==> src/rtl/led_pwm_engine.sv <==
// -----------------------------------------------------------------------------
// led_pwm_engine
//
// Multi-channel LED output engine. Every channel has its own PWM duty and a
// mode (off / on / pwm / blink). Duty and mode writes land in a shadow set and
// are promoted to the active set only at a PWM period boundary, so a running
// waveform is never cut short or stretched by a register write.
//
// A programmable prescaler generates the PWM tick. The PWM period is
// 2^R-1 ticks (cnt runs 0..2^R-2), which lets duty 0 mean "never on" and
// duty 2^R-1 mean "always on" without any special casing.
//
// Ports
//   clk          clock
//   rst_n        synchronous, active-low reset
//   enable       global run enable; 0 parks counters and drives LEDs inactive
//   prescale     tick every prescale+1 clocks
//   blink_half   blink half-period = blink_half+1 PWM periods
//   duty_in      packed duties, channel i = duty_in[i*R +: R]
//   mode_in      packed modes,  channel i = mode_in[2i +: 2]
//                00 off, 01 on, 10 pwm, 11 blink
//   update_req   1-cycle pulse, captures duty_in/mode_in into the shadow set
//   update_ack   1-cycle pulse, shadow set has been copied to the active set
//   period_tick  1-cycle pulse marking the last tick of each PWM period
//   LED          registered LED pins, inverted when ACTIVE_LOW=1
// -----------------------------------------------------------------------------
module led_pwm_engine #(
    parameter int NUM_LEDS       = 4,
    parameter int PWM_RESOLUTION = 8,
    parameter int PRESCALE_WIDTH = 16,
    parameter int BLINK_WIDTH    = 8,
    parameter bit ACTIVE_LOW     = 1'b0
) (
    input  logic                               clk,
    input  logic                               rst_n,
    input  logic                               enable,
    input  logic [PRESCALE_WIDTH-1:0]          prescale,
    input  logic [BLINK_WIDTH-1:0]             blink_half,
    input  logic [NUM_LEDS*PWM_RESOLUTION-1:0] duty_in,
    input  logic [2*NUM_LEDS-1:0]              mode_in,
    input  logic                               update_req,
    output logic                               update_ack,
    output logic                               period_tick,
    output logic [NUM_LEDS-1:0]                LED
);

    localparam int R  = PWM_RESOLUTION;
    localparam int PW = PRESCALE_WIDTH;
    localparam int BW = BLINK_WIDTH;
    localparam int DW = NUM_LEDS * PWM_RESOLUTION;
    localparam int MW = 2 * NUM_LEDS;

    // Last counter value of a period: 2^R-2, i.e. all ones except the LSB.
    localparam logic [R-1:0]  CNT_LAST  = {{(R-1){1'b1}}, 1'b0};
    localparam logic [R-1:0]  CNT_ZERO  = {R{1'b0}};
    localparam logic [R-1:0]  CNT_ONE   = {{(R-1){1'b0}}, 1'b1};
    localparam logic [PW-1:0] PCNT_ZERO = {PW{1'b0}};
    localparam logic [PW-1:0] PCNT_ONE  = {{(PW-1){1'b0}}, 1'b1};
    localparam logic [BW-1:0] BCNT_ZERO = {BW{1'b0}};
    localparam logic [BW-1:0] BCNT_ONE  = {{(BW-1){1'b0}}, 1'b1};
    localparam logic [NUM_LEDS-1:0] LED_INACTIVE = {NUM_LEDS{ACTIVE_LOW}};

    localparam logic [1:0] MODE_OFF   = 2'b00;
    localparam logic [1:0] MODE_ON    = 2'b01;
    localparam logic [1:0] MODE_PWM   = 2'b10;
    localparam logic [1:0] MODE_BLINK = 2'b11;

    // -------------------------------------------------------------------------
    // State
    // -------------------------------------------------------------------------
    logic [PW-1:0]       pcnt_r;
    logic [R-1:0]        cnt_r;
    logic [BW-1:0]       bcnt_r;
    logic                blink_phase_r;

    logic [DW-1:0]       duty_act_r;
    logic [MW-1:0]       mode_act_r;
    logic [DW-1:0]       duty_shd_r;
    logic [MW-1:0]       mode_shd_r;
    logic                pending_r;

    // -------------------------------------------------------------------------
    // Combinational decode
    // -------------------------------------------------------------------------
    logic                tick_s;
    logic                period_end_s;
    logic                blink_wrap_s;
    logic                apply_s;
    logic [NUM_LEDS-1:0] raw_s;

    // Per-channel level before polarity: selects the source by mode.
    function automatic logic chan_level(input logic [1:0] mode,
                                        input logic       pwm_on,
                                        input logic       phase);
        logic level;
        case (mode)
            MODE_OFF:   level = 1'b0;
            MODE_ON:    level = 1'b1;
            MODE_PWM:   level = pwm_on;
            MODE_BLINK: level = pwm_on & phase;
            default:    level = 1'b0;
        endcase
        return level;
    endfunction

    // Prescaler tick. Using >= makes a lowered prescale take effect at once
    // when the running count is already past the new terminal value.
    always_comb begin
        tick_s = 1'b0;
        if (enable && (pcnt_r >= prescale)) begin
            tick_s = 1'b1;
        end else begin
            tick_s = 1'b0;
        end
    end

    // Period boundary: the tick that moves cnt from its last value back to 0.
    always_comb begin
        period_end_s = 1'b0;
        if (tick_s && (cnt_r == CNT_LAST)) begin
            period_end_s = 1'b1;
        end else begin
            period_end_s = 1'b0;
        end
    end

    // Blink counter terminal; >= keeps a shrunken blink_half from overrunning.
    always_comb begin
        blink_wrap_s = 1'b0;
        if (bcnt_r >= blink_half) begin
            blink_wrap_s = 1'b1;
        end else begin
            blink_wrap_s = 1'b0;
        end
    end

    // Promote shadow to active at a period boundary, or straight away while
    // disabled. A request in the same cycle wins and defers the promotion,
    // so the freshly captured value is the one that eventually goes live.
    always_comb begin
        apply_s = 1'b0;
        if (pending_r && !update_req && (period_end_s || !enable)) begin
            apply_s = 1'b1;
        end else begin
            apply_s = 1'b0;
        end
    end

    // Raw channel levels from the active duty/mode set and the current count.
    always_comb begin
        raw_s = {NUM_LEDS{1'b0}};
        for (int i = 0; i < NUM_LEDS; i++) begin
            raw_s[i] = chan_level(mode_act_r[2*i +: 2],
                                  (cnt_r < duty_act_r[i*R +: R]),
                                  blink_phase_r);
        end
    end

    // -------------------------------------------------------------------------
    // Sequential logic
    // -------------------------------------------------------------------------

    // Prescaler: counts 0..prescale, parked at 0 while disabled.
    always_ff @(posedge clk) begin
        if (!rst_n) begin
            pcnt_r <= PCNT_ZERO;
        end else if (!enable) begin
            pcnt_r <= PCNT_ZERO;
        end else if (tick_s) begin
            pcnt_r <= PCNT_ZERO;
        end else begin
            pcnt_r <= pcnt_r + PCNT_ONE;
        end
    end

    // PWM counter: advances on tick over 0..2^R-2, parked at 0 while disabled
    // so re-enabling always starts a fresh period.
    always_ff @(posedge clk) begin
        if (!rst_n) begin
            cnt_r <= CNT_ZERO;
        end else if (!enable) begin
            cnt_r <= CNT_ZERO;
        end else if (tick_s) begin
            if (cnt_r == CNT_LAST) begin
                cnt_r <= CNT_ZERO;
            end else begin
                cnt_r <= cnt_r + CNT_ONE;
            end
        end
    end

    // Blink timebase: counts PWM periods and toggles the phase at each wrap.
    always_ff @(posedge clk) begin
        if (!rst_n) begin
            bcnt_r        <= BCNT_ZERO;
            blink_phase_r <= 1'b1;
        end else if (!enable) begin
            bcnt_r        <= BCNT_ZERO;
            blink_phase_r <= 1'b1;
        end else if (period_end_s) begin
            if (blink_wrap_s) begin
                bcnt_r        <= BCNT_ZERO;
                blink_phase_r <= ~blink_phase_r;
            end else begin
                bcnt_r <= bcnt_r + BCNT_ONE;
            end
        end
    end

    // Double-buffered configuration and the update handshake.
    always_ff @(posedge clk) begin
        if (!rst_n) begin
            duty_shd_r <= {DW{1'b0}};
            mode_shd_r <= {MW{1'b0}};
            duty_act_r <= {DW{1'b0}};
            mode_act_r <= {MW{1'b0}};
            pending_r  <= 1'b0;
            update_ack <= 1'b0;
        end else begin
            update_ack <= apply_s;
            if (update_req) begin
                duty_shd_r <= duty_in;
                mode_shd_r <= mode_in;
                pending_r  <= 1'b1;
            end else if (apply_s) begin
                duty_act_r <= duty_shd_r;
                mode_act_r <= mode_shd_r;
                pending_r  <= 1'b0;
            end
        end
    end

    // Registered pins and period marker; pins fall to the inactive level
    // one clock after enable drops.
    always_ff @(posedge clk) begin
        if (!rst_n) begin
            period_tick <= 1'b0;
            LED         <= LED_INACTIVE;
        end else if (!enable) begin
            period_tick <= 1'b0;
            LED         <= LED_INACTIVE;
        end else begin
            period_tick <= period_end_s;
            LED         <= raw_s ^ LED_INACTIVE;
        end
    end

endmodule

==> config.mk <==
export PLATFORM = ihp-sg13g2
export DESIGN_NAME = led_pwm_engine
export DESIGN_NICKNAME = d
export VERILOG_FILES = /design/src/rtl/led_pwm_engine.sv
export SDC_FILE = /design/constraint.sdc
export NUM_CORES = 1
export LEC_CHECK = 0
export ABC_CLOCK_PERIOD_IN_PS = 2580
export BUFFER_PORTS_ARGS = -buffer_cell sg13g2_buf_2
export CELL_PAD_IN_SITES_DETAIL_PLACEMENT = 0
export CELL_PAD_IN_SITES_GLOBAL_PLACEMENT = 1
export CORE_ASPECT_RATIO = 1.1
export CORE_MARGIN = 17
export CORE_UTILIZATION = 52
export DETAILED_ROUTE_END_ITERATION = 10
export GPL_TIMING_DRIVEN = 0
export PLACE_DENSITY = 0.94
export SLEW_MARGIN = 5
export SYNTH_ARGS = -nofsm -noshare
export SYNTH_HDL_FRONTEND = slang
export SYNTH_SLANG_ARGS = --single-unit
==> constraint.sdc <==
create_clock -name clk -period 2.58 [get_ports clk]
set_clock_uncertainty 0.2 [all_clocks]
set_input_delay 0.258 -clock clk [delete_from_list [all_inputs] [get_ports clk]]
set_output_delay 0.258 -clock clk [all_outputs]
set_load 0.01 [all_outputs]
==> ihp-sg13g2_excerpts/config.mk <==
# Some lines of ihp-sg13g2/config.mk
# A value set with ?= is a default, which the design's own settings replace.
export DONT_USE_CELLS += \
sg13g2_lgcp_1 \
sg13g2_sighold \
sg13g2_slgcp_1 \
sg13g2_dfrbp_2
export IO_PLACER_V ?= Metal2
export IO_PLACER_H ?= Metal3
export CORE_MARGIN ?= 17.5
export PLACE_DENSITY ?= 0.65
export MIN_ROUTING_LAYER    ?= Metal2
export MAX_ROUTING_LAYER    ?= Metal5
==> ihp-sg13g2_excerpts/tech.lef <==
# Some lines of ihp-sg13g2/lef/sg13g2_tech.lef
LAYER Metal2
  TYPE ROUTING ;
  DIRECTION VERTICAL ;
  PITCH 0.48 ;
  WIDTH 0.20 ;
END Metal2
LAYER Metal3
  TYPE ROUTING ;
  DIRECTION HORIZONTAL ;
  PITCH 0.42 ;
  WIDTH 0.20 ;
END Metal3
LAYER Metal4
  TYPE ROUTING ;
  DIRECTION VERTICAL ;
  PITCH 0.48 ;
  WIDTH 0.20 ;
END Metal4
LAYER Metal5
  TYPE ROUTING ;
  DIRECTION HORIZONTAL ;
  PITCH 0.42 ;
  WIDTH 0.20 ;
END Metal5
# Some lines of ihp-sg13g2/lef/sg13g2_stdcell.lef
SITE CoreSite
  CLASS CORE ;
  SIZE 0.48 BY 3.78 ;
END CoreSite
==> ihp-sg13g2_excerpts/setRC.tcl <==
# Some lines of ihp-sg13g2/setRC.tcl
# Resistance in kohm and capacitance in pF, per um of wire. Final timing uses extracted values instead.
set_layer_rc -layer Metal2 -resistance 2.53519E-03 -capacitance 1.69121E-04
set_layer_rc -layer Metal3 -resistance 1.54329E-03 -capacitance 1.82832E-04
set_layer_rc -layer Metal4 -resistance 6.31424E-04 -capacitance 1.66454E-04
set_layer_rc -layer Metal5 -resistance 6.84051E-04 -capacitance 8.57431E-05
set_wire_rc -signal -resistance 2.07259E-03 -capacitance 1.73072E-04
set_wire_rc -clock -resistance 2.48603E-03 -capacitance 1.44812E-04
==> ihp-sg13g2_excerpts/cells.lib <==
/* Excerpt of the cell library that the flow read, with its values unchanged. Cells: for some kinds
   of gate, the type with the most instances after synthesis of the first run. Some cells of the
   worst setup path after synthesis of the first run are included. Some of that path's arcs have
   their delay table, with only the index points near the path's slews and loads. Where several
   tables fit an arc's edges, the slowest sets its delay; tables that set no delay on this path are
   left out. The other tables are samples, cut to their first index points. Other cells, attributes
   and tables are omitted. */
/* ihp-sg13g2/lib/sg13g2_stdcell_typ_1p20V_25C.lib */
library (sg13g2_stdcell_typ_1p20V_25C) {
  delay_model : table_lookup;
  capacitive_load_unit (1,pf);
  leakage_power_unit : "1pW";
  time_unit : "1ns";
  voltage_unit : "1V";
  input_threshold_pct_fall : 50;
  input_threshold_pct_rise : 50;
  nom_temperature : 25;
  nom_voltage : 1.2;
  output_threshold_pct_fall : 50;
  output_threshold_pct_rise : 50;
  slew_lower_threshold_pct_fall : 20;
  slew_lower_threshold_pct_rise : 20;
  slew_upper_threshold_pct_fall : 80;
  slew_upper_threshold_pct_rise : 80;
  operating_conditions (sg13g2_stdcell_typ_1p20V_25C) {
    process : 1;
    temperature : 25;
    voltage : 1.2;
  }
  lu_table_template (TIMING_DELAY_7x7ds1) {
    variable_1 : input_net_transition;
    variable_2 : total_output_net_capacitance;
  }
  power_lut_template (passive_POWER_7x1ds1) {
    variable_1 : input_transition_time;
  }
  cell (sg13g2_a21oi_2) {
    area : 14.5152;
    pin (Y) {
      direction : "output";
      function : "!((A1*A2)+B1)";
      max_capacitance : 0.6;
      timing () {
        related_pin : "A2";
        timing_sense : negative_unate;
        timing_type : combinational;
        cell_rise (TIMING_DELAY_7x7ds1) {
          index_1 ("0.0966, 0.174");
          index_2 ("0.001, 0.0468");
          values ( \
            "0.0785486, 0.218856", \
            "0.0945351, 0.246691" \
          );
        }
      }
    }
    pin (A1) {
      direction : "input";
      capacitance : 0.00581304;
    }
    pin (A2) {
      direction : "input";
      capacitance : 0.00608028;
    }
    pin (B1) {
      direction : "input";
      capacitance : 0.00564011;
    }
  }
  cell (sg13g2_and2_1) {
    area : 9.072;
    cell_leakage_power : 137.61;
    pin (X) {
      direction : "output";
      function : "(A*B)";
      max_capacitance : 0.3;
    }
    pin (A) {
      direction : "input";
      capacitance : 0.00254256;
    }
    pin (B) {
      direction : "input";
      capacitance : 0.00253612;
    }
  }
  cell (sg13g2_buf_8) {
    area : 23.5872;
    pin (X) {
      direction : "output";
      function : "A";
      max_capacitance : 2.4;
      timing () {
        related_pin : "A";
        timing_sense : positive_unate;
        timing_type : combinational;
        cell_rise (TIMING_DELAY_7x7ds1) {
          index_1 ("0.174, 0.3294");
          index_2 ("0.001, 0.1872");
          values ( \
            "0.118276, 0.194256", \
            "0.153844, 0.234287" \
          );
        }
      }
    }
    pin (A) {
      direction : "input";
      capacitance : 0.00856578;
    }
  }
  cell (sg13g2_dfrbpq_1) {
    area : 48.9888;
    cell_leakage_power : 510.516;
    pin (Q) {
      direction : "output";
      function : "IQ";
      max_capacitance : 0.3;
    }
    pin (CLK) {
      direction : "input";
      capacitance : 0.00276968;
      internal_power () {
        rise_power (passive_POWER_7x1ds1) {
          index_1 ("0.0186, 0.0966");
          values ( \
            "0.0110468, 0.0106605" \
          );
        }
      }
    }
    pin (D) {
      direction : "input";
      capacitance : 0.00141962;
    }
    pin (RESET_B) {
      direction : "input";
      capacitance : 0.00508666;
    }
    ff (IQ,IQN) {
      clear : "RESET_B'";
      clocked_on : "CLK";
      next_state : "D";
    }
  }
  cell (sg13g2_inv_1) {
    area : 5.4432;
    cell_leakage_power : 63.0032;
    pin (Y) {
      direction : "output";
      function : "!(A)";
      max_capacitance : 0.3;
    }
    pin (A) {
      direction : "input";
      capacitance : 0.00286745;
    }
  }
  cell (sg13g2_mux2_1) {
    area : 18.144;
    cell_leakage_power : 246.339;
    pin (X) {
      direction : "output";
      function : "(!S*A0)+(S*A1)";
      max_capacitance : 0.3;
      timing () {
        related_pin : "S";
        timing_sense : negative_unate;
        timing_type : combinational;
        when : "(A0 * !A1)";
        cell_fall (TIMING_DELAY_7x7ds1) {
          index_1 ("0.0186, 0.0966");
          index_2 ("0.001, 0.0234");
          values ( \
            "0.138607, 0.204684", \
            "0.171992, 0.237997" \
          );
        }
      }
    }
    pin (A0) {
      direction : "input";
      capacitance : 0.00278055;
    }
    pin (A1) {
      direction : "input";
      capacitance : 0.00288461;
    }
    pin (S) {
      direction : "input";
      capacitance : 0.00505031;
    }
  }
  cell (sg13g2_nand3_1) {
    area : 9.072;
    pin (Y) {
      direction : "output";
      function : "!(A*B*C)";
      max_capacitance : 0.3;
      timing () {
        related_pin : "A";
        timing_sense : negative_unate;
        timing_type : combinational;
        cell_fall (TIMING_DELAY_7x7ds1) {
          index_1 ("0.0186, 0.0966");
          index_2 ("0.001, 0.0234, 0.039");
          values ( \
            "0.0439296, 0.180243, 0.273306", \
            "0.0694206, 0.217081, 0.310674" \
          );
        }
      }
    }
    pin (A) {
      direction : "input";
      capacitance : 0.00287977;
    }
    pin (B) {
      direction : "input";
      capacitance : 0.00300949;
    }
    pin (C) {
      direction : "input";
      capacitance : 0.00297917;
    }
  }
  cell (sg13g2_nand4_1) {
    area : 10.8864;
    pin (Y) {
      direction : "output";
      function : "!(A*B*C*D)";
      max_capacitance : 0.3;
      timing () {
        related_pin : "D";
        timing_sense : negative_unate;
        timing_type : combinational;
        cell_fall (TIMING_DELAY_7x7ds1) {
          index_1 ("0.0186, 0.0966");
          index_2 ("0.001, 0.0234");
          values ( \
            "0.0829563, 0.26089", \
            "0.108794, 0.289985" \
          );
        }
      }
    }
    pin (A) {
      direction : "input";
      capacitance : 0.00287103;
    }
    pin (B) {
      direction : "input";
      capacitance : 0.00301034;
    }
    pin (C) {
      direction : "input";
      capacitance : 0.00302907;
    }
    pin (D) {
      direction : "input";
      capacitance : 0.00299934;
    }
  }
  cell (sg13g2_nor2_1) {
    area : 7.2576;
    cell_leakage_power : 82.9235;
    pin (Y) {
      direction : "output";
      function : "!(A+B)";
      max_capacitance : 0.3;
    }
    pin (A) {
      direction : "input";
      capacitance : 0.00304068;
    }
    pin (B) {
      direction : "input";
      capacitance : 0.00291906;
    }
  }
  cell (sg13g2_nor4_2) {
    area : 21.7728;
    pin (Y) {
      direction : "output";
      function : "!(A+B+C+D)";
      max_capacitance : 0.6;
      timing () {
        related_pin : "D";
        timing_sense : negative_unate;
        timing_type : combinational;
        cell_rise (TIMING_DELAY_7x7ds1) {
          index_1 ("0.0966, 0.174, 0.3294");
          index_2 ("0.001, 0.0468");
          values ( \
            "0.0865372, 0.365531", \
            "0.10441, 0.392836", \
            "0.129409, 0.45039" \
          );
        }
      }
    }
    pin (A) {
      direction : "input";
      capacitance : 0.00575888;
    }
    pin (B) {
      direction : "input";
      capacitance : 0.00571716;
    }
    pin (C) {
      direction : "input";
      capacitance : 0.00567206;
    }
    pin (D) {
      direction : "input";
      capacitance : 0.00553397;
    }
  }
  cell (sg13g2_xnor2_1) {
    area : 14.5152;
    pin (Y) {
      direction : "output";
      function : "!(A^B)";
      max_capacitance : 0.3;
      timing () {
        related_pin : "B";
        timing_sense : positive_unate;
        timing_type : combinational;
        when : "A";
        cell_rise (TIMING_DELAY_7x7ds1) {
          index_1 ("0.0186, 0.0966");
          index_2 ("0.001, 0.0234, 0.039");
          values ( \
            "0.0680719, 0.134896, 0.177704", \
            "0.100331, 0.168662, 0.211868" \
          );
        }
      }
    }
    pin (A) {
      direction : "input";
      capacitance : 0.00562179;
    }
    pin (B) {
      direction : "input";
      capacitance : 0.00508831;
    }
  }
}
* Yosys cells after proc, flatten, opt, wreduce, memory -nomap -nowiden
Index checks and enable logic that the tools add are counted.
Operators by class: shifts and indexed selects 0, add/sub/neg operators 3, order comparisons 6, multipliers 0, bitwise gates (word level) 8, div/mod/pow operators 0, muxes and demuxes 12, equality and inequality tests 13, reductions and logical operators 16
Operator list (count):
- $lt 8x8->1 | 4
- $add 16x1->16 const B | 1
- $add 8x1->8 const B | 2
- $eq 2x2->1 const B | 8
- $ge 16x16->1 | 1
- $mux 8 | 2
- $pmux 1 s4 | 4
- $eq 2x1->1 const B | 4
- $eq 8x8->1 const B | 1
- $ge 8x8->1 | 1
- $logic_not 2->1 | 4
- $mux 1 | 6
- $reduce_and 2->1 | 3
- $and 1x1->1 | 4
- $logic_and 1x1->1 | 4
- $not 1->1 | 4
- $reduce_or 3->1 | 1
- $logic_not 1->1 | 2
- $reduce_bool 2->1 | 1
- $logic_or 1x1->1 | 1
Storage, ports and cells: output and inout port bits 6, flip-flop bits (word level) 120, RAM bits 0, memory bits (read-only) 0, latch bits 0, memories kept 0, input bits 68

* Logic depth before layout (Yosys ltp)
Gate-level depths: netlist of the first run.
depth after elaboration 10, mapped depth 11, depth with buffers taken out 8

* Worst setup path after synthesis of the first run
Ideal clock, no wire load.
kind input-to-reg, start input prescale[8], end register duty_act_r[0], cell stages on the path 9, library setup time 0.122 ns, data arrival time 1.437 ns, required time 2.258 ns, path slack 0.822 ns, cell sequence xnor2_1 -> nand4_1 -> nor4_2 -> nand3b_1 -> nand4_1 -> nand3_1 -> a21oi_2 -> buf_8 -> mux2_1
On the way: longest elaborated chain between the ends 9
Ends and longest elaborated chain:
- start: declaration | line 37 | input logic [PRESCALE_WIDTH-1:0] prescale,
- $ge 16x16->1 | line 110 | if (enable && (pcnt_r >= prescale)) begin
- $logic_and 1x1->1 | line 110
- $mux 1 | line 110
- $logic_and 1x1->1 | line 120 | if (tick_s && (cnt_r == CNT_LAST)) begin
- $mux 1 | line 120
- $logic_or 1x1->1 | line 142 | if (pending_r && !update_req && (period_end_s || !enable)) begin
- $logic_and 1x1->1 | line 142
- $mux 1 | line 142
- $reduce_and 2->1 (no source line)
- end signal: assignment | line 215 | duty_act_r <= {DW{1'b0}};
- end signal: assignment | line 226 | duty_act_r <= duty_shd_r;
- end: declaration | line 76 | logic [DW-1:0] duty_act_r;
Every way passes these cells. A chain may end at the register's enable or synchronous reset.

* Worst setup path in the final report of the first run
start register cnt_r[2], end register duty_act_r[24]
On the way: longest elaborated chain between the ends 7
Ends and longest elaborated chain:
- start: declaration | line 72 | logic [R-1:0] cnt_r;
- start signal: assignment | line 187 | cnt_r <= cnt_r + CNT_ONE;
- $eq 8x8->1 | line 120
- $logic_and 1x1->1 | line 120
- $mux 1 | line 120
- $logic_or 1x1->1 | line 142
- $logic_and 1x1->1 | line 142
- $mux 1 | line 142
- $reduce_and 2->1 (no source line)
Every way passes these cells.

* Cells and area after synthesis of the first run, for the excerpt's cell types
Instances and area:
- and2_1 | count 125, area of all instances 1134.0 um^2
- dfrbpq_1 | count 120, area of all instances 5878.7 um^2
- mux2_1 | count 79, area of all instances 1433.4 um^2
- nor2_1 | count 50, area of all instances 362.9 um^2
- inv_1 | count 41, area of all instances 223.2 um^2
- xnor2_1 | count 28, area of all instances 406.4 um^2
- nand3_1 | count 8, area of all instances 72.6 um^2
- buf_8 | count 7, area of all instances 165.1 um^2
- nand4_1 | count 5, area of all instances 54.4 um^2
- a21oi_2 | count 3, area of all instances 43.5 um^2
- nor4_2 | count 1, area of all instances 21.8 um^2
- other types (23) | count 213, area of all instances 2055.3 um^2
- total | count 680, area of all instances 11851.3 um^2

* Worst setup path after synthesis of the first run, arc by arc
Ideal clock, no wire load.
Launch: kind input-to-reg, input arrival 0.2580 ns
Arc by arc:
- xnor2_1 | timing arc B->Y, transitions rise->rise, slew at the input 0.0000 ns, fanout 1, load 0.0031 pF, arc delay 0.0667 ns
- nand4_1 | timing arc D->Y, transitions rise->fall, slew at the input 0.0613 ns, fanout 1, load 0.0054 pF, arc delay 0.1320 ns
- nor4_2 | timing arc D->Y, transitions fall->rise, slew at the input 0.0988 ns, fanout 2, load 0.0064 pF, arc delay 0.1200 ns
- nand3b_1 | timing arc C->Y, transitions rise->fall, slew at the input 0.1230 ns, fanout 2, load 0.0053 pF, arc delay 0.1188 ns
- nand4_1 | timing arc D->Y, transitions fall->rise, slew at the input 0.0796 ns, fanout 5, load 0.0132 pF, arc delay 0.1007 ns
- nand3_1 | timing arc A->Y, transitions rise->fall, slew at the input 0.0865 ns, fanout 3, load 0.0119 pF, arc delay 0.1375 ns
- a21oi_2 | timing arc A2->Y, transitions fall->rise, slew at the input 0.1279 ns, fanout 5, load 0.0399 pF, arc delay 0.2083 ns
- buf_8 | timing arc A->X, transitions rise->rise, slew at the input 0.1928 ns, fanout 10, load 0.0510 pF, arc delay 0.1431 ns
- mux2_1 | timing arc S->X, transitions rise->fall, slew at the input 0.0456 ns, fanout 1, load 0.0014 pF, arc delay 0.1514 ns
End of the path: data arrival time 1.4366 ns, required time 2.2584 ns, path slack 0.8217 ns

==> out/results.ini, run 1 <==
[grt]
number_of_global_route_vias_before_repair = 5402
grtUsageTotal = 0.0893
grt_first_pass_wirelength_um = 35000
pin_count_of_the_biggest_net_entering_global_routing = 17
gr-total-overflow = 0
grt_antenna_before_repair = 0

[die]
dieArea_mm2 = 0.0342
die_w_um = 178
initial_core_util = 0.533
die_height_um = 192
placement_rows = 41
floorplan_core_area_mm2 = 0.0222
num_io_pins = 74
nWellTaps = 0

[flow_run]
max-cap-violations = 0

[hold_path]
timing.hold.worst_path_depth = 4
worstHoldPathType = in2reg

[timing]
timing.fmax_mhz = 448
drv_fanout = 1
final.min_clock_period_ns = 2.23
worst_slew_pin_slew_ns = 0.318
finalSetupViolCount = 0
max-slew-margin-rel = 0.873
timing.hold.ws_ns = 0.0316
report.final.hold_viol_count = 0
finalMaxSlewViolations = 0
fin_setup_tns_ns = 0
rsz_0062_raised_after_global_routing = false
layout_worst_path_cycle_share = 0.865

[logic_synthesis]
synth.top_cell.area_share = 0.496
syn_avg_cell_area_um2 = 17.4
share_of_synthesized_area_spent_on_multiplexers = 0.123
synthXorXnorAreaFrac = 0.0404
synthMostInstantiatedCell = sg13g2_and2_1
postSynthCellCount = 680
seq_area_frac_synth = 0.496
synth_compound_area_frac = 0.0592
synth_top_cell_by_area = sg13g2_dfrbpq_1
combinational_family_with_the_most_area_after_synthesis = simple AND/OR/NAND/NOR gates
yosysUniqueCellTypes = 34
synth_simple_gate_area_share = 0.228
netlist_top_cells_area = sg13g2_dfrbpq_1 50%, sg13g2_mux2_1 12%, sg13g2_and2_1 9.6%
netlist_top_cells_count = 125 x sg13g2_and2_1, 120 x sg13g2_dfrbpq_1, 79 x sg13g2_mux2_1
post_synth_instance_area_mm2 = 0.0119
ys.flop_type = sg13g2_dfrbpq_1
ys_ff_latch = 120
synth-warning-count = 1

[critical_path]
critPathArrivalTime_ns = 2.28
critPathSlowestCell = sg13g2_and4_1
crit_type = reg2reg
crit_top_cell = sg13g2_buf_8
crit_required_ns = 2.62
r2r.worst_path.cells = 11
cpPeakStageDelay_ns = 0.25
start_kind = flop
end_kind = flop
timing.critical_path.fanout_max = 8
cp_cell_sequence = buf_8 > buf_1 > and4_1 > nand3_1 > nor2b_1 > nand3_1 > a21oi_2 > buf_8 > buf_8 > buf_1 > mux2_1

[finish]
fin_nets = 1057
antenna-diode-count = 0
finish.utilization = 0.709
drive_gt1_frac = 0.142
layout-area-overhead-vs-synth_pct = 33.1

[clocking]
clock-sinks = 120
clock_latency_ns = 0.36
cts_buffer_depth = 3
tritoncts.num_buffers = 49
cts.htree.levels = 5
cts_tree = done
cts.clk_slew.worst_paths_ns = 0.03
cts_root_buffer = sg13g2_buf_8

[routing]
detail_route.first_pass.iterations = 4
drc_errors = 0
route.final.wire_length_um = 21900
drt_wl_cell_um = 22.1
via_count = 5233
vias_per_cell = 5.26
post_route_ant_nets = 0
drtIter0Drc = 264

[placement]
hpwlAfterDp_um = 16000
gp_routability_congestion = 0.509
port_buffers = 70

[power]
vdd_drop_max_uv = 6010
finalPower_mw = 5.41
power_per_cell_area_mw_per_mm2 = 343
power_leakage_nw = 532

[run_status]
violations = fanout limit
status = finished, violations left

==> per-layer routing <==
metal   vias to the layer above  GRT usage  wire length, um
Metal1                     2865          -                -
Metal4                        0    0.00459              729
Metal2                     2249      0.242            12800
Metal5                        -          0                0
Metal3                      119      0.124             8360
==> cell type report <==
cell class / instances / area (um^2)
plain buffers: 39 / 412
clock buffers: 49 / 1500
clock inverters: 8 / 43.5
fillers: 968 / 6460
inverters: 41 / 223
multi-input cells: 479 / 5330
flip-flops and latches: 120 / 5880
tie cells: 120 / 871
repair buffers: 139 / 1520
==> critical path, delay by kind of cell, from the launching register on <==
| kind | cells | cell delay (ns) |
|---|---|---|
| DFF | 1 | 0.19 |
| buffers and inverters | 5 | 0.66 |
| and+or+nand+nor | 4 | 0.74 |
| muxes | 1 | 0.22 |
| AOI/OAI and AO/OA | 1 | 0.11 |
==> kinds of logic after synthesis <==
family | after synthesis
AOI/OAI and AO/OA | 66
xor gates and xnor gates | 33
buffers and inverters | 80
DFF | 120
muxes | 80
other | 1
and+or+nand+nor | 300
==> metrics by stage <==
stage	instances	instance area (um^2)	setup WS, ns
global route	995	15800	0.141
finish	995	15800	0.348
global placement	869	13400	0.409
detailed placement	896	13500	0.145
floorplan	799	12700	0.822
CTS	993	15700	0.187
==> path summary, 6_finish.rpt <==
path	from	endpoint	slack (ns)
worst min-delay path	enable	pending_r	0.03
worst max register to register	cnt_r[2]	duty_act_r[24]	0.35
worst min register to register	bcnt_r[7]	bcnt_r[7]	0.10
worst max-delay path	cnt_r[2]	duty_act_r[24]	0.35
==> layout by cell type, fill, tap and decap left out, types with 3 or more instances in the layout <==
master,Yosys,final
sg13g2_buf_1,27,55
sg13g2_a21oi_2,3,3
sg13g2_dfrbpq_1,120,120
sg13g2_xnor2_1,28,28
sg13g2_buf_16,0,16
sg13g2_or2_1,3,3
sg13g2_nand3_1,8,8
sg13g2_nor2_1,50,50
sg13g2_inv_1,41,49
sg13g2_nand4_1,5,5
sg13g2_and2_1,125,125
sg13g2_mux2_1,79,79
sg13g2_buf_2,4,74
sg13g2_a21oi_1,17,17
sg13g2_o21ai_1,22,22
sg13g2_nor3_1,11,11
sg13g2_nor2b_1,21,21
sg13g2_buf_8,7,41
sg13g2_nand2b_1,30,30
sg13g2_and4_1,5,5
sg13g2_nor2b_2,3,3
sg13g2_a22oi_1,10,10
sg13g2_xor2_1,5,5
sg13g2_nand2_1,22,22
sg13g2_a21o_1,4,4
sg13g2_dlygate4sd3_1,0,40
sg13g2_tiehi,1,120
sg13g2_a221oi_1,10,10
sg13g2_nor4_1,9,9
==> timing repair <==
action                     CTS  global route
hold endpoints to repair    40             0
hold buffers                40             0
gates resized for setup      0             0
setup buffers                0             1
setup endpoints to repair    0            31
==> sequential cells by signal, indices dropped and copies added (netlist names) <==
signal,cells
cnt_r,8
pending_r,1
period_tick,1
LED,4
pcnt_r,16
update_ack,1
blink_phase_r,1
mode_shd_r,8
bcnt_r,8
mode_act_r,8
duty_act_r,32
duty_shd_r,32
==> power by group <==
| part | switching [mW] | total (mW) | internal (mW) |
|---|---|---|---|
| registers | 0.0165 | 2.59 | 2.57 |
| clock network | 0.717 | 2.56 | 1.84 |
| logic | 0.112 | 0.260 | 0.148 |
| total | 0.845 | 5.41 | 4.56 |
(Power assumes the default switching activity.)
==> run 2, diff against run 1 <==
Settings changed: ABC_AREA from default to 1, CORE_UTILIZATION 52 to 49, PLACE_DENSITY 0.94 to 0.93.
==> out/results.ini, run 2 <==
[grt]
grt_antenna_before_repair = 0
pin_count_of_the_biggest_net_entering_global_routing = 17
grtUsageTotal = 0.0833
number_of_global_route_vias_before_repair = 5516
gr-total-overflow = 0
grt_first_pass_wirelength_um = 33500

[clocking]
cts_buffer_depth = 3
post_cts.resized_instances = 0
cts_tree = done
cts.htree.levels = 5
cts_root_buffer = sg13g2_buf_8
clock_latency_ns = 0.36
cts_hold_buffers = 41
cts_post_setup_buffers_inserted = 0
clock-sinks = 120
cts.clk_slew.worst_paths_ns = 0.02
tritoncts.num_buffers = 49

[timing]
timing.fmax_mhz = 426
layout_worst_path_cycle_share = 0.910
finalSetupViolCount = 0
drv_fanout = 1
final.min_clock_period_ns = 2.35
report.final.hold_viol_count = 0
rsz_0062_raised_after_global_routing = false
max-slew-margin-rel = 0.866
fin_setup_tns_ns = 0
timing.hold.ws_ns = 0.0216
finalMaxSlewViolations = 0
worst_slew_pin_slew_ns = 0.336

[critical_path]
cp_cell_sequence = inv_8 > nor2_1 > nor4_2 > nand4_1 > nor2b_1 > nand2_1 > nand2_2 > nand2_2 > nand2_2 > a21oi_2 > nor2b_1 > buf_4 > buf_1 > buf_4 > buf_1 > nor2_1 > nor2_1
end_kind = flop
critPathArrivalTime_ns = 2.37
critPathBufInv = 5
timing.critical_path.fanout_max = 8
timing.rr.start = pcnt_r[10]
critPathSlowestCell = sg13g2_buf_1
cpPeakStageDelay_ns = 0.28
r2r.worst_path.cells = 17
crit_type = reg2reg
crit_required_ns = 2.61
rr_endpoint = duty_act_r[23]
reg2reg_slack_ns = 0.23
cpLargestDelayFamily = simple AND/OR/NAND/NOR gates
start_kind = flop

[logic_synthesis]
post_synth_instance_area_mm2 = 0.0112
netlist_top_cells_count = 125 x sg13g2_nand2_1, 122 x sg13g2_nor2_1, 120 x sg13g2_dfrbpq_1
postSynthCellCount = 767
synth.top_cell.area_share = 0.525
synth_top_cell_by_area = sg13g2_dfrbpq_1
synthMostInstantiatedCell = sg13g2_nand2_1
synth-warning-count = 1
yosysUniqueCellTypes = 32
seq_area_frac_synth = 0.525
ys.flop_type = sg13g2_dfrbpq_1
netlist_top_cells_area = sg13g2_dfrbpq_1 53%, sg13g2_nand2_1 8.1%, sg13g2_nor2_1 7.9%
ys_ff_latch = 120
syn_avg_cell_area_um2 = 14.6

[die]
die_w_um = 178
dieArea_mm2 = 0.0343
initial_core_util = 0.503
num_io_pins = 74
nWellTaps = 0
placement_rows = 41
floorplan_core_area_mm2 = 0.0222
die_height_um = 193

[finish]
antenna-diode-count = 0
mostFrequentLayoutCells = 125 x sg13g2_nand2_1, 122 x sg13g2_nor2_1, 120 x sg13g2_dfrbpq_1, 120 x sg13g2_tiehi, 114 x sg13g2_inv_1
top_regs = duty_act_r: 32 flops, duty_shd_r: 32 flops, pcnt_r: 16 flops
layout_commonest_cell = sg13g2_nand2_1
fin_nets = 1149
layout-area-overhead-vs-synth_pct = 35.4
drive_gt1_frac = 0.151

[routing]
post_route_ant_nets = 0
route.final.wire_length_um = 20600
detail_route.first_pass.iterations = 4
vias_per_cell = 4.94
detail_route.wirelength.metal2_um = 11700
drt_wl_cell_um = 18.9
drtIter0Drc = 191
drc_errors = 0
route.metal4.wl_um = 498
via_count = 5369
metal3RoutedLength_um = 8390

[hold_path]
min_from = update_req
hold_end = mode_shd_r[0]
worstHoldPathType = in2reg
timing.hold.worst_path_depth = 4

[flow_run]
max-cap-violations = 0

[run_status]
status = finished, violations left
violations = fanout limit

[power]
vdd_drop_max_uv = 17000
power_per_cell_area_mw_per_mm2 = 359
power_leakage_nw = 540

[placement]
gp_routability_congestion = 0.480
hpwlAfterDp_um = 15300
port_buffers = 72

==> run 2: final cells by class <==
| class | instances | area [um^2] |
|---|---|---|
| Clock inverter | 8 | 43.5 |
| Fill cell | 1114 | 7090 |
| Multi-Input combinational cell | 497 | 4280 |
| Buffer | 35 | 374 |
| Timing Repair Buffer | 144 | 1550 |
| Tie cell | 120 | 871 |
| Inverter | 114 | 653 |
| Clock buffer | 49 | 1500 |
| Sequential cell | 120 | 5880 |
==> run 2: metrics by stage <==
step | total power, mW | worst slack (ns) | utilization | cells | instance area (um^2)
5_1_grt | 5.60 | 0.0172 | 0.681 | 1087 | 15200
6_report | 5.44 | 0.233 | 0.681 | 1087 | 15200
3_5_place_dp | 2.87 | 0.174 | 0.582 | 989 | 12900
4_1_cts | 5.47 | 0.194 | 0.681 | 1087 | 15200
2_1_floorplan | 2.77 | 0.938 | - | 886 | 12100
3_3_place_gp | 2.85 | 0.666 | 0.571 | 958 | 12700
==> run 2: worst min-delay path, stage by stage <==
cell	delay [ns]
sg13g2_buf_2	0.07
sg13g2_inv_1	0.08
sg13g2_o21ai_1	0.10
sg13g2_a21oi_1	0.04
==> run 2: worst max path at each step <==
stage | end | cells past startpoint | startpoint | slack, ns
4_1_cts | duty_act_r[23] | 17 | pcnt_r[10] | 0.19
6_report | duty_act_r[23] | 17 | pcnt_r[10] | 0.23
3_3_place_gp | pcnt_r[9] | 7 | rst_n | 0.67
3_5_place_dp | mode_act_r[3] | 19 | prescale[11] | 0.17
2_1_floorplan | bcnt_r[2] | 14 | prescale[11] | 0.94
5_1_grt | duty_act_r[23] | 17 | pcnt_r[10] | 0.02
==> run 2: routing by layer <==
metal | global-route usage | vias to the layer above | part of all wire
Metal5 | 0 | - | 0
Metal4 | 0.00249 | 0 | 0.024
Metal3 | 0.124 | 68 | 0.41
Metal2 | 0.217 | 2232 | 0.57
Metal1 | - | 3069 | -
==> run 2: report_power, final <==
| part | internal, mW | switching [mW] |
|---|---|---|
| clock network | 1.84 | 0.709 |
| logic | 0.125 | 0.148 |
| registers | 2.60 | 0.0196 |
| total | 4.57 | 0.876 |
==> run 2: cells by family after synthesis <==
logic type | after synthesis | share of synthesized area
simple gates | 320 | 0.225
compound gates | 166 | 0.143
other cells | 1 | 0.000648
buf+inv | 149 | 0.0918
xor+xnor | 11 | 0.0143
flops | 120 | 0.525
==> run 3, diff against run 2 <==
Settings changed: CELL_PAD_IN_SITES_DETAIL_PLACEMENT 0 to default, CELL_PAD_IN_SITES_GLOBAL_PLACEMENT 1 to default, CORE_MARGIN 17 to default, CORE_UTILIZATION 49 to 57, PLACE_DENSITY 0.93 to 0.86.
==> out/results.ini, run 3 (synthesis gave the netlist of run 2 again) <==
[power]
power_switching_share = 0.166
power.share.combinational = 0.052
power_switching_uw = 909
power_leakage_nw = 363
clock_power_share = 0.470
power_report.internal_total_mw = 4.57
seq_power_share = 0.478
vdd_drop_max_uv = 4620
power_per_cell_area_mw_per_mm2 = 361

[die]
die_w_um = 169
placement_rows = 38
num_io_pins = 74
floorplan_core_area_mm2 = 0.0191
die_height_um = 182
initial_core_util = 0.586
dieArea_mm2 = 0.0307
nWellTaps = 0

[timing]
fin_setup_tns_ns = 0
worst_slew_pin_slew_ns = 0.303
report.final.hold_viol_count = 0
finalMaxSlewViolations = 0
drv_fanout = 1
layout_worst_path_cycle_share = 0.898
finalSetupViolCount = 0
rsz_0062_raised_after_global_routing = false
timing.hold.ws_ns = 0.0470
max-slew-margin-rel = 0.879
final.min_clock_period_ns = 2.32
post-route-worst-setup-slack_ns = 0.264
timing.fmax_mhz = 432

[clocking]
clock_latency_ns = 0.36
cts_root_buffer = sg13g2_buf_8
post_cts.resized_instances = 0
cts_post_setup_buffers_inserted = 0
cts.htree.levels = 5
cts.clk_slew.worst_paths_ns = 0.02
clock-sinks = 120
tritoncts.num_buffers = 49
cts_tree = done
cts_buffer_depth = 3

[critical_path]
crit_required_ns = 2.61
cpPeakStageDelay_ns = 0.26
timing.critical_path.fanout_max = 8
cp_cell_sequence = inv_8 > nor2_1 > nor4_2 > nand4_1 > nor2b_1 > nand2_1 > nand2_2 > nand2_2 > nand2_2 > a21oi_2 > nor2b_1 > buf_4 > buf_1 > buf_4 > buf_1 > nor2_1 > nor2_1
crit_type = reg2reg
start_kind = flop
critPathSlowestCell = sg13g2_buf_1
critPathArrivalTime_ns = 2.34
end_kind = flop

[finish]
fillers = 767
layoutNonFillerInstCount = 1088
antenna-diode-count = 0
layout-area-overhead-vs-synth_pct = 35.5
finish.utilization = 0.794
top_regs = duty_act_r: 32 flops, duty_shd_r: 32 flops, pcnt_r: 16 flops
drive_gt1_frac = 0.151
mostFrequentLayoutCells = 125 x sg13g2_nand2_1, 122 x sg13g2_nor2_1, 120 x sg13g2_dfrbpq_1, 120 x sg13g2_tiehi, 114 x sg13g2_inv_1
layout_commonest_cell = sg13g2_nand2_1
fin_nets = 1150

[routing]
post_route_ant_nets = 0
drt_wl_cell_um = 21.1
via_count = 5824
vias_per_cell = 5.35
drc_errors = 0
detail_route.first_pass.iterations = 5
route.final.wire_length_um = 23000
drtIter0Drc = 373

[placement]
gp_routability_congestion = 0.491
hpwlAfterDp_um = 15200
placement.setup.worst_slack_ns = 0.199
port_buffers = 72
dpl.cell_count = 989

[grt]
grtUsageTotal = 0.104
grt_antenna_before_repair = 0
pin_count_of_the_biggest_net_entering_global_routing = 17
number_of_global_route_vias_before_repair = 5808
grt_first_pass_wirelength_um = 37100
gr-total-overflow = 0

[flow_run]
max-cap-violations = 0

[run_status]
violations = fanout limit
status = finished, violations left

[hold_path]
worstHoldPathType = in2reg

[run 3: cell types whose count changed in the layout (fill, tap and decap cells not counted)]
cell	delta
sg13g2_dlygate4sd3_1	+1
[run 3: worst max-delay path: cells and delay by family, from the launching register on]
family / cells / cell delay, ns
compound gates: 1 / 0.09
buf+inv: 5 / 0.77
flops: 1 / 0.23
simple gates: 11 / 0.88
[run 3: metrics by stage]
stage	power (mW)	cell area (um^2)
after floorplan	2.77	12100
final	5.48	15200
after CTS	5.47	15200
after global placement	2.85	12700
after detailed placement	2.86	12900
after global routing	5.63	15200
[run 3: final timing paths]
check	cells after the start	from	slack [ns]	endpoint
min reg2reg	2	duty_shd_r[19]	0.09	duty_shd_r[19]
min	4	rst_n	0.05	mode_shd_r[1]
max reg2reg	17	pcnt_r[10]	0.26	duty_act_r[14]
max	17	pcnt_r[10]	0.26	duty_act_r[14]
[run 3: power by group through the flow]
stage	Sequential, mW	Clock [mW]	Combinational, mW
2_1_floorplan	2.63	0	0.144
3_3_place_gp	2.63	0	0.211
3_5_place_dp	2.64	0	0.228
4_1_cts	2.62	2.58	0.272
5_1_grt	2.62	2.69	0.316
6_report	2.62	2.58	0.283
[run 3: cell type report]
cell class,count,area [um^2],share of cell area
Buffer,35,374,0.0246
Clock buffer,49,1500,0.0992
Clock inverter,8,43.5,0.00287
Inverter,114,653,0.0431
Multi-Input combinational cell,497,4280,0.282
Sequential cell,120,5880,0.388
Tie cell,120,871,0.0574
Timing Repair Buffer,145,1560,0.103
[run 3: metal layers]
| layer | routed length (um) | global-route usage | vias to the layer above |
|---|---|---|---|
| Metal1 | - | - | 3071 |
| Metal2 | 13100 | 0.291 | 2552 |
| Metal3 | 8560 | 0.138 | 198 |
| Metal4 | 1290 | 0.00677 | 3 |
| Metal5 | 23 | 0 | - |
[run 3: timing repair]
action	4_1_cts	5_1_grt
hold buffers	42	0
hold endpoints to repair	49	0
endpoints found under the setup margin	0	0
